**src/rtl/elevator_call_scheduler_if.sv**
```systemverilog
// Signal bundle between the elevator call scheduler (master) and the button/floor-counter side (slave).
// With ESTOP_EN defined, the bundle also carries the active-high emergency stop input.
interface elevator_call_scheduler_if #(
    parameter int N_FLOORS = 8
);
    logic [N_FLOORS-1:0] call_req;
    logic [7:0]          floor_q;
    logic                run;
    logic                dir_up;
    logic [7:0]          min_floor;
    logic [7:0]          max_floor;
    logic                door_open;
    logic [N_FLOORS-1:0] pending;
    logic                busy;
    logic [2:0]          dbg_state;
`ifdef ESTOP_EN
    logic                estop;
`endif

    // No valid/ready handshake: call_req is level-sampled every cycle and run is a one-cycle step strobe.
    modport master (
`ifdef ESTOP_EN
        input  estop,
`endif
        input  call_req, floor_q,
        output run, dir_up, min_floor, max_floor, door_open, pending, busy, dbg_state
    );

    modport slave (
`ifdef ESTOP_EN
        output estop,
`endif
        output call_req, floor_q,
        input  run, dir_up, min_floor, max_floor, door_open, pending, busy, dbg_state
    );
endinterface

```
**src/rtl/elevator_call_scheduler.sv**
```systemverilog
// SCAN-style elevator call scheduler: latches calls, steps the floor counter, holds the door per stop.
// Optional macro ESTOP_EN adds an estop input and a HALT state.
module elevator_call_scheduler #(
    parameter int N_FLOORS    = 8,
    parameter int DOOR_CYCLES = 4
) (
    input  logic                        clk,
    input  logic                        rst,
    elevator_call_scheduler_if.master   bus
);
    localparam int             TW        = $clog2(DOOR_CYCLES + 1);
    localparam logic [TW-1:0]  DOOR_LOAD = TW'(DOOR_CYCLES);
    localparam logic [7:0]     TOP_FLOOR = 8'(N_FLOORS - 1);

    typedef enum logic [2:0] {
        S_IDLE  = 3'd0,
        S_STEP  = 3'd1,
        S_CHECK = 3'd2,
        S_DOOR  = 3'd3
`ifdef ESTOP_EN
        , S_HALT = 3'd4
`endif
    } state_t;

    state_t              r_state;
    state_t              w_state_nxt;
    logic                r_dir_up;
    logic                w_dir_nxt;
    logic [N_FLOORS-1:0] r_pending;
    logic [N_FLOORS-1:0] w_pending_nxt;
    logic [TW-1:0]       r_timer;
    logic [TW-1:0]       w_timer_nxt;
    logic [N_FLOORS-1:0] w_floor_hot;
    logic [N_FLOORS-1:0] w_absorb_mask;
    logic [N_FLOORS-1:0] w_clear_mask;
    logic                w_above;
    logic                w_below;
    logic                w_here;
    logic                w_absorb;
    logic                w_enter_door;

    // An out-of-range floor_q matches no bit, so every pending call counts as below it.
    always_comb begin
        w_floor_hot = '0;
        w_above     = 1'b0;
        w_below     = 1'b0;
        w_here      = 1'b0;
        for (int f = 0; f < N_FLOORS; f++) begin
            w_floor_hot[f] = (8'(f) == bus.floor_q);
            if (r_pending[f]) begin
                if (8'(f) > bus.floor_q)  w_above = 1'b1;
                if (8'(f) < bus.floor_q)  w_below = 1'b1;
                if (8'(f) == bus.floor_q) w_here  = 1'b1;
            end
        end
    end

    assign w_absorb_mask = (r_state == S_DOOR) ? w_floor_hot : '0;
    assign w_absorb      = |(bus.call_req & w_absorb_mask);
    assign w_enter_door  = (w_state_nxt == S_DOOR) && (r_state != S_DOOR);
    assign w_clear_mask  = w_enter_door ? w_floor_hot : '0;
    // Clear beats a same-cycle call for the floor being served.
    assign w_pending_nxt = (r_pending | (bus.call_req & ~w_absorb_mask)) & ~w_clear_mask;

    always_comb begin
        w_timer_nxt = r_timer;
        if (w_enter_door || w_absorb) begin
            w_timer_nxt = DOOR_LOAD;
        end else if ((r_state == S_DOOR) && (r_timer != '0)) begin
            w_timer_nxt = r_timer - TW'(1);
        end
    end

    always_ff @(posedge clk or negedge rst) begin
        if (!rst) begin
            r_state   <= S_IDLE;
            r_dir_up  <= 1'b1;
            r_pending <= '0;
            r_timer   <= '0;
        end else begin
            r_state   <= w_state_nxt;
            r_dir_up  <= w_dir_nxt;
            r_pending <= w_pending_nxt;
            r_timer   <= w_timer_nxt;
        end
    end

    always_comb begin
        w_state_nxt = r_state;
        w_dir_nxt   = r_dir_up;
        case (r_state)
            S_IDLE: begin
                if (w_here) begin
                    w_state_nxt = S_DOOR;
                end else if ((r_dir_up && w_above) || (!r_dir_up && w_below)) begin
                    w_state_nxt = S_STEP;
                end else if (w_above) begin
                    w_dir_nxt   = 1'b1;
                    w_state_nxt = S_STEP;
                end else if (w_below) begin
                    w_dir_nxt   = 1'b0;
                    w_state_nxt = S_STEP;
                end
            end
            S_STEP: w_state_nxt = S_CHECK;
            S_CHECK: begin
                if (w_here) begin
                    w_state_nxt = S_DOOR;
                end else if (r_dir_up ? w_above : w_below) begin
                    w_state_nxt = S_STEP;
                end else if (r_dir_up ? w_below : w_above) begin
                    w_dir_nxt   = !r_dir_up;
                    w_state_nxt = S_STEP;
                end else begin
                    w_state_nxt = S_IDLE;
                end
            end
            S_DOOR: begin
                if (!w_absorb && (r_timer <= TW'(1))) w_state_nxt = S_IDLE;
            end
`ifdef ESTOP_EN
            S_HALT: begin
                if (!bus.estop) w_state_nxt = S_IDLE;
            end
`endif
            default: w_state_nxt = S_IDLE;
        endcase
`ifdef ESTOP_EN
        if (bus.estop) begin
            w_state_nxt = S_HALT;
            w_dir_nxt   = r_dir_up;
        end
`endif
    end

    always_comb begin
        bus.run       = (r_state == S_STEP);
        bus.door_open = (r_state == S_DOOR);
        bus.busy      = (r_state != S_IDLE);
        bus.dir_up    = r_dir_up;
        bus.pending   = r_pending;
        bus.min_floor = 8'd0;
        bus.max_floor = TOP_FLOOR;
        bus.dbg_state = r_state;
    end
endmodule

```
**src/flat_wrapper.sv**
```systemverilog
// flat-port wrapper written by rule: the top's interface ports become plain ports
module elevator_call_scheduler_flat 
#(
    parameter int N_FLOORS    = 8,
    parameter int DOOR_CYCLES = 4
)
  (clk, rst, bus_call_req, bus_floor_q, bus_run, bus_dir_up, bus_min_floor, bus_max_floor, bus_door_open, bus_pending, bus_busy, bus_dbg_state);
  elevator_call_scheduler_if #(.N_FLOORS(N_FLOORS)) bus_i ();
  input  logic clk;
  input  logic rst;
  input wire logic [$bits(bus_i.call_req)-1:0] bus_call_req;
  input wire logic [$bits(bus_i.floor_q)-1:0] bus_floor_q;
  output wire logic [$bits(bus_i.run)-1:0] bus_run;
  output wire logic [$bits(bus_i.dir_up)-1:0] bus_dir_up;
  output wire logic [$bits(bus_i.min_floor)-1:0] bus_min_floor;
  output wire logic [$bits(bus_i.max_floor)-1:0] bus_max_floor;
  output wire logic [$bits(bus_i.door_open)-1:0] bus_door_open;
  output wire logic [$bits(bus_i.pending)-1:0] bus_pending;
  output wire logic [$bits(bus_i.busy)-1:0] bus_busy;
  output wire logic [$bits(bus_i.dbg_state)-1:0] bus_dbg_state;
  assign bus_i.call_req = bus_call_req;
  assign bus_i.floor_q = bus_floor_q;
  assign bus_run = bus_i.run;
  assign bus_dir_up = bus_i.dir_up;
  assign bus_min_floor = bus_i.min_floor;
  assign bus_max_floor = bus_i.max_floor;
  assign bus_door_open = bus_i.door_open;
  assign bus_pending = bus_i.pending;
  assign bus_busy = bus_i.busy;
  assign bus_dbg_state = bus_i.dbg_state;
  elevator_call_scheduler #(.N_FLOORS(N_FLOORS), .DOOR_CYCLES(DOOR_CYCLES)) u_core (.clk(clk), .rst(rst), .bus(bus_i));
endmodule
```
**config.mk**
```make
export PLATFORM = ihp-sg13g2
export DESIGN_NAME = elevator_call_scheduler_flat
export DESIGN_NICKNAME = d
export VERILOG_FILES = /design/src/rtl/elevator_call_scheduler_if.sv /design/src/rtl/elevator_call_scheduler.sv /design/src/flat_wrapper.sv
export SDC_FILE = /design/constraint.sdc
export NUM_CORES = 1
export LEC_CHECK = 0
export ABC_AREA = 1
export ABC_CLOCK_PERIOD_IN_PS = 4500
export BUFFER_PORTS_ARGS = -buffer_cell sg13g2_buf_2
export CORE_UTILIZATION = 39
export DETAILED_ROUTE_END_ITERATION = 7
export SYNTH_ARGS = -nofsm -noshare
export SYNTH_HDL_FRONTEND = slang
export SYNTH_SLANG_ARGS = --single-unit
```
**constraint.sdc**
```tcl
create_clock -name clk -period 4.5 [get_ports clk]
set_clock_uncertainty 0.2 [all_clocks]
set_input_delay 1.125 -clock clk [delete_from_list [all_inputs] [get_ports clk]]
set_output_delay 1.125 -clock clk [all_outputs]
set_load 0.01 [all_outputs]
```
==> qor.yml, run 1 <==
run_status:
  outcome: "complete, no violations"
yosys:
  synth.most_common_cell: "nand2_1"
  synth_area_um2: 2140
  ys_seq_elements: 14
  ys_warn_count: 1
  synth-compound-area-share_pct: 14.8
  yosys.area.top_type: "dfrbpq_1"
  synthMuxAreaShare_pct: 0
  synth-seq-area-share_pct: 32.1
  netlist.area_leader.share_pct: 32.1
  ys.flop_type: "dfrbpq_1"
  yosys.cell_types.count: 24
  synthTopCellsByCount: "30 x nand2_1, 25 x inv_1, 21 x nand3_1"
  synth_xor_area_share_pct: 1.36
  avgSynthCellArea_um2: 11.6
  synthesis.instances: 185
  synth_area_leaders: "dfrbpq_1 32%, nand2_1 10%, nand3_1 8.9%"
  synth_comb_area_leader: "simple AND/OR/NAND/NOR gates"
  yosys.area_share.simple_pct: 37.9
floorplan:
  die_x_um: 109
  pin_count: 49
  core_um2: 5270
  start_util_pct: 40.5
  die_area_um2: 11900
  std_cell_rows: 19
  die_h_um: 109
  n_tap_cell: 0
timing:
  hold_violations: 0
  setup_viol: 0
  rsz0062_at_grt: "false"
  fin_tns_setup_ns: 0
  drv_slew: 0
  period_share_pct: 56.7
  max_freq_ghz: 0.392
  maxSlewHeadroom_pct: 89.6
  tightest_slew_ns: 0.261
  drv_fanout: 0
  min_period_ns: 2.55
worst_setup_path:
  startpoint_type: "input pin"
  critPathCaptureType: "flip-flop"
  critPathRequiredTime_ns: 4.36
  worst_ep_arrival_time_ns: 2.41
  cp_max_fo: 8
  worstRegToRegCells: 8
  worstSetupPathType: "input pin to flip-flop"
global_route:
  grt_usage_pct: 5.79
  grt_pass1_wl_um: 7850
  antenna_found_initial: 0
  grt_pass1_vias: 1314
  grt_max_degree: 9
  grt-ovfl-total: 0
power:
  seqPwrFrac_pct: 53.7
  p_leak_nw: 177
  ir_drop_v: 0.00144
  p_clk_share_pct: 12.9
  p_sw_w: 0.000118
  combPwrFrac_pct: 33.5
  power.internal_w: 0.000274
  swShare_pct: 30.1
  power_density_nw_per_um2: 159
drt:
  wl_metal4_um: 57
  ant_nets: 0
  metal2Wirelength_um: 2580
  metal3_length_um: 2100
  drt_wl_total_um: 4750
  via_per_inst: 5.55
  wire_per_inst_um: 21.7
  vias: 1216
  top_layer: "Metal5"
  drt_iter0_markers: 108
  drc: 0
  drtPass1Iterations: 4
clock_tree:
  cts_resized: 0
  cts_buffer_depth: 2
  clk_latency_ns: 0.18
  cts_buffers: 3
  cts.clk_slew.worst_paths_ns: 0.05
  post-cts-setup-buffers: 0
  cts-htree-levels: 1
  root_buffer: "buf_4"
  cts_hold_buffers: 0
  cts_num_sinks: 14
  cts_tree: "built"
placement:
  post_dp_cell_area_um2: 2420
  portBuffers: 31
  globalplace.congestion: 0.498
  hpwl_um: 4000
job:
  max-cap-violations: 0
layout:
  final_area_um2: 2460
  fin_nets: 239
  diodes: 0
  drive_above_1_share_pct: 23.3
  syn_to_final_growth_pct: 15.2
min_path:
  hold_depth: 2
  min_path_type: "flip-flop to flip-flop"
## worst max-delay path: stages
cell and delay [ns]:
buf_2 0.08, inv_1 0.07, nand2_1 0.08, nor3_2 0.18, nand2_2 0.11, inv_1 0.08
nand2_1 0.06, o21ai_1 0.06, nor2_2 0.08, a21oi_2 0.17, inv_2 0.07, nand3_1 0.09
inv_2 0.06, nand3b_1 0.04, nand2_1 0.05
## final cells by class
type	instances	area, µm²
clock buffer	3	43.5
inverter	27	151
multi-input combinational	124	1160
fill	368	2810
sequential	14	686
timing repair buffer	34	303
tie	17	123
## worst paths after layout
kind	from	endpoint	slack, ns
worst max-delay path	bus_floor_q[1]	u_core.r_timer[0]$_DFFE_PN0P_	1.95
worst min-delay path	u_core.bus.dir_up$_DFFE_PN1P_	u_core.bus.dir_up$_DFFE_PN1P_	0.09
worst max register to register	u_core.bus.dbg_state[0]$_DFF_PN0_	u_core.bus.dbg_state[1]$_DFF_PN0_	3.03
worst min register to register	u_core.bus.dir_up$_DFFE_PN1P_	u_core.bus.dir_up$_DFFE_PN1P_	0.09
max in group asynchronous	rst	u_core.bus.pending[5]$_DFF_PN0_	2.85
min in group asynchronous	rst	u_core.bus.pending[0]$_DFF_PN0_	1.00
## layout by cell type, fill, tap and decap left out
master / synthesis / final
buf_2: 0 / 31
nand2_1: 30 / 30
inv_1: 25 / 25
nand3_1: 21 / 21
tielo: 1 / 14
dfrbpq_1: 14 / 14
o21ai_1: 13 / 13
a21oi_1: 12 / 12
nor2_1: 10 / 10
a22oi_1: 7 / 7
nand2_2: 5 / 5
nor3_2: 5 / 5
nor2_2: 3 / 3
nor2b_1: 3 / 3
nand2b_1: 3 / 3
tiehi: 1 / 3
buf_4: 0 / 3
buf_1: 18 / 3
nand4_1: 2 / 2
inv_2: 2 / 2
and4_1: 2 / 2
xnor2_1: 2 / 2
nor3_1: 2 / 2
nand3b_1: 2 / 2
or2_2: 1 / 1
a21oi_2: 1 / 1
## power by group through the flow
| stage | clock network, W | registers [W] | logic [W] |
|---|---|---|---|
| after floorplan | 0 | 0.000210 | 0.0000885 |
| after global placement | 0 | 0.000213 | 0.000134 |
| after detailed placement | 0 | 0.000212 | 0.000132 |
| after CTS | 0.0000509 | 0.000210 | 0.000134 |
| after global routing | 0.0000561 | 0.000212 | 0.000150 |
| final | 0.0000504 | 0.000210 | 0.000131 |
## metrics by stage
stage / total power (W) / std cells / hold slack (ns) / setup WS, ns / utilization, %
floorplan: 0.000299 / 200 / 0.0648 / 2.06 / -
global placement: 0.000347 / 216 / 0.0818 / 1.81 / 45.9
detailed placement: 0.000345 / 216 / 0.0860 / 1.78 / 45.9
CTS: 0.000395 / 219 / 0.0996 / 1.97 / 46.7
global route: 0.000418 / 219 / 0.119 / 1.78 / 46.7
finish: 0.000392 / 219 / 0.0935 / 1.95 / 46.7
## sequential cells by signal, indices dropped and copies added, names as in the netlist
register and count:
u_core.bus.dbg_state 2, u_core.bus.dir_up 1, u_core.r_timer 3, u_core.bus.pending 8
## layer usage
metal   GRT usage, %  vias to the layer above
Metal1             -                      654
Metal2          15.1                      537
Metal3          8.91                       21
Metal4             0                        4
Metal5             0                        -
## cell families (layout without fill, tap and decap cells)
kind of cell / Yosys count / count (layout)
xor+xnor: 2 / 2
compound gates: 33 / 33
buf+inv: 45 / 64
flops: 14 / 14
other cells: 2 / 17
simple gates: 89 / 89
(Power assumes the default switching activity.)
==> run 2, diff against run 1 <==
--- a/config.mk
+++ b/config.mk
@@ -6,10 +6,11 @@
 export NUM_CORES = 1
 export LEC_CHECK = 0
 export ABC_AREA = 1
-export ABC_CLOCK_PERIOD_IN_PS = 4500
+export ABC_CLOCK_PERIOD_IN_PS = 2200
 export BUFFER_PORTS_ARGS = -buffer_cell sg13g2_buf_2
 export CORE_UTILIZATION = 39
 export DETAILED_ROUTE_END_ITERATION = 7
+export PLACE_DENSITY = 0.67
 export SYNTH_ARGS = -nofsm -noshare
 export SYNTH_HDL_FRONTEND = slang
 export SYNTH_SLANG_ARGS = --single-unit
==> constraint.sdc (replaced) <==
create_clock -name clk -period 2.2 [get_ports clk]
set_clock_uncertainty 0.2 [all_clocks]
set_input_delay 0.55 -clock clk [delete_from_list [all_inputs] [get_ports clk]]
set_output_delay 0.55 -clock clk [all_outputs]
set_load 0.01 [all_outputs]
==> qor.yml, run 2 (synthesized netlist as in run 1, its figures left out) <==
timing:
  fin_tns_setup_ns: 0  # unchanged
  period_share_pct: 87.9
  maxSlewHeadroom_pct: 89.5  # was 89.6%
  max_freq_ghz: 0.517
  drv_fanout: 0  # unchanged
  setup_viol: 0  # unchanged
  hold_violations: 0  # unchanged
  fin_ws_ns: 0.266  # was 1.95 ns
  tightest_slew_ns: 0.264  # was 0.261 ns
  min_period_ns: 1.93
  rsz0062_at_grt: "false"  # unchanged
  drv_slew: 0  # unchanged
clock_tree:
  root_buffer: "buf_4"  # unchanged
  cts-htree-levels: 1  # unchanged
  cts_buffer_depth: 2  # unchanged
  cts_tree: "built"  # unchanged
  cts_hold_buffers: 0  # unchanged
  clk_latency_ns: 0.18  # about the same
  cts_buffers: 3  # unchanged
  post-cts-setup-buffers: 0  # unchanged
  cts_resized: 0  # unchanged
  cts.clk_slew.worst_paths_ns: 0.05  # about the same
  cts_num_sinks: 14  # unchanged
placement:
  dp_slack_ns: 0.101  # was 1.78 ns
  post_dp_cell_area_um2: 2430  # was 2420 µm²
  globalplace.congestion: 0.495  # was 0.498
  hpwl_um: 3910  # was 4000 µm
  portBuffers: 31  # unchanged
drt:
  ant_nets: 0  # unchanged
  vias: 1217  # was 1216
  drt_iter0_markers: 72  # was 108
  drtPass1Iterations: 4  # unchanged
  wl_metal4_um: 74  # was 57 µm
  via_per_inst: 5.53  # was 5.55
  drc: 0  # unchanged
  wire_per_inst_um: 21.2  # was 21.7 µm
  drt_wl_total_um: 4660  # was 4750 µm
  metal2Wirelength_um: 2400  # was 2580 µm
  metal3_length_um: 2180  # was 2100 µm
worst_setup_path:
  critPathCaptureType: "flip-flop"  # unchanged
  critPathRequiredTime_ns: 2.06  # was 4.36 ns
  cp_max_fo: 7  # was 8
  crit_slowest_cell: "nor3_2"  # unchanged
  worst_ep_arrival_time_ns: 1.79  # was 2.41 ns
  startpoint_type: "input pin"  # unchanged
  crit_top_cell: "nand2_1"  # unchanged
  max_stage_delay_ns: 0.24  # was 0.18 ns
  worstSetupPathType: "input pin to flip-flop"  # unchanged
  crit_chain: "buf_2, or2_2, nor3_2, nand2_1, a22oi_1, nand2_1, nor2_1, nand3_1, nor2_1, nor2b_1, nand2_1, nand2_1, nand2_1"  # was buf_2, inv_1, nand2_1, nor3_2, nand2_2, inv_1, nand2_1, o21ai_1, nor2_2, a21oi_2, inv_2, nand3_1, inv_2, nand3b_1, nand2_1
layout:
  multi_input_area_um2: 1160  # unchanged
  largest_register_ffs: 8  # unchanged
  n_fill_cell: 347  # was 368
  drive_above_1_share_pct: 23.2  # was 23.3%
  fin_nets: 240  # was 239
  syn_to_final_growth_pct: 15.5  # was 15.2%
  seqCellArea_um2: 686  # unchanged
  diodes: 0  # unchanged
  layout_common_cells: "31 x buf_2, 30 x nand2_1, 25 x inv_1, 21 x nand3_1"  # unchanged
  mostFrequentLayoutCell: "buf_2"  # unchanged
  final_area_um2: 2470  # was 2460 µm²
power:
  power_density_nw_per_um2: 325  # was 159 nW/µm²
  finalPower_w: 0.000802  # was 0.000392 W
  p_leak_nw: 180  # was 177 nW
  ir_drop_v: 0.00261  # was 0.00144 V
floorplan:
  core_um2: 5270  # unchanged
  pin_count: 49  # unchanged
  die_area_um2: 11900  # unchanged
  n_tap_cell: 0  # unchanged
  die_h_um: 109  # unchanged
  std_cell_rows: 19  # unchanged
  die_x_um: 109  # unchanged
  start_util_pct: 40.5  # unchanged
global_route:
  grt_usage_pct: 5.60  # was 5.79%
  grt_pass1_wl_um: 7690  # was 7850 µm
  grt_pass1_vias: 1294  # was 1314
  antenna_found_initial: 0  # unchanged
  grt-ovfl-total: 0  # unchanged
  grt_max_degree: 9  # unchanged
run_status:
  outcome: "complete, no violations"  # unchanged
min_path:
  min_path_type: "flip-flop to flip-flop"  # unchanged
job:
  max-cap-violations: 0  # unchanged
[run 2: cell count changes in the layout (fill, tap and decap cells not counted)]
cell,previous run,this run
buf_1,3,4
[run 2: final cells by class]
cell class | count | area share [%]
Clock buffer | 3 | 1.76
Multi-Input combinational cell | 124 | 46.8
Sequential cell | 14 | 27.8
Tie cell | 17 | 5.00
Inverter | 27 | 6.10
Timing Repair Buffer | 35 | 12.6
[run 2: path summary, 6_finish.rpt]
path                                                   startpoint                                 to  slack [ns]  depth (start not counted)
max in group asynchronous                                     rst      u_core.r_timer[2]$_DFFE_PN0P_        1.07                          2
worst max register to register  u_core.bus.dbg_state[0]$_DFF_PN0_  u_core.bus.dbg_state[1]$_DFF_PN0_        0.73                          8
worst max-delay path                               bus_floor_q[6]      u_core.bus.dir_up$_DFFE_PN1P_        0.27                         13
min in group asynchronous                                     rst    u_core.bus.pending[7]$_DFF_PN0_        0.41                          1
worst min register to register      u_core.bus.dir_up$_DFFE_PN1P_      u_core.bus.dir_up$_DFFE_PN1P_        0.09                          2
worst min-delay path                u_core.bus.dir_up$_DFFE_PN1P_      u_core.bus.dir_up$_DFFE_PN1P_        0.09                          2
[run 2: power breakdown]
part | internal, W | switching, W
clock | 0.0000504 | 0.0000532
combinational | 0.000112 | 0.000157
sequential | 0.000397 | 0.0000324
total | 0.000560 | 0.000242
[run 2: stage by stage]
stage | util (%) | instances | hold WS [ns]
floorplan | - | 200 | 0.0648
detailed placement | 46.0 | 217 | 0.0886
CTS | 46.8 | 220 | 0.102
finish | 46.8 | 220 | 0.0935
global placement | 46.0 | 217 | 0.0828
global route | 46.8 | 220 | 0.116
[run 2: routing by layer]
| metal | vias up | global-route usage, % | part of all wire, % |
|---|---|---|---|
| Metal1 | 655 | - | - |
| Metal2 | 546 | 14.1 | 52 |
| Metal3 | 16 | 8.97 | 47 |
| Metal4 | 0 | 0 | 1.6 |
| Metal5 | - | 0 | 0 |
[run 2: critical path: cells and delay by family]
family          cells  cell delay, ns
simple gates       11            1.06
compound gates      1            0.12
buf+inv             1            0.05
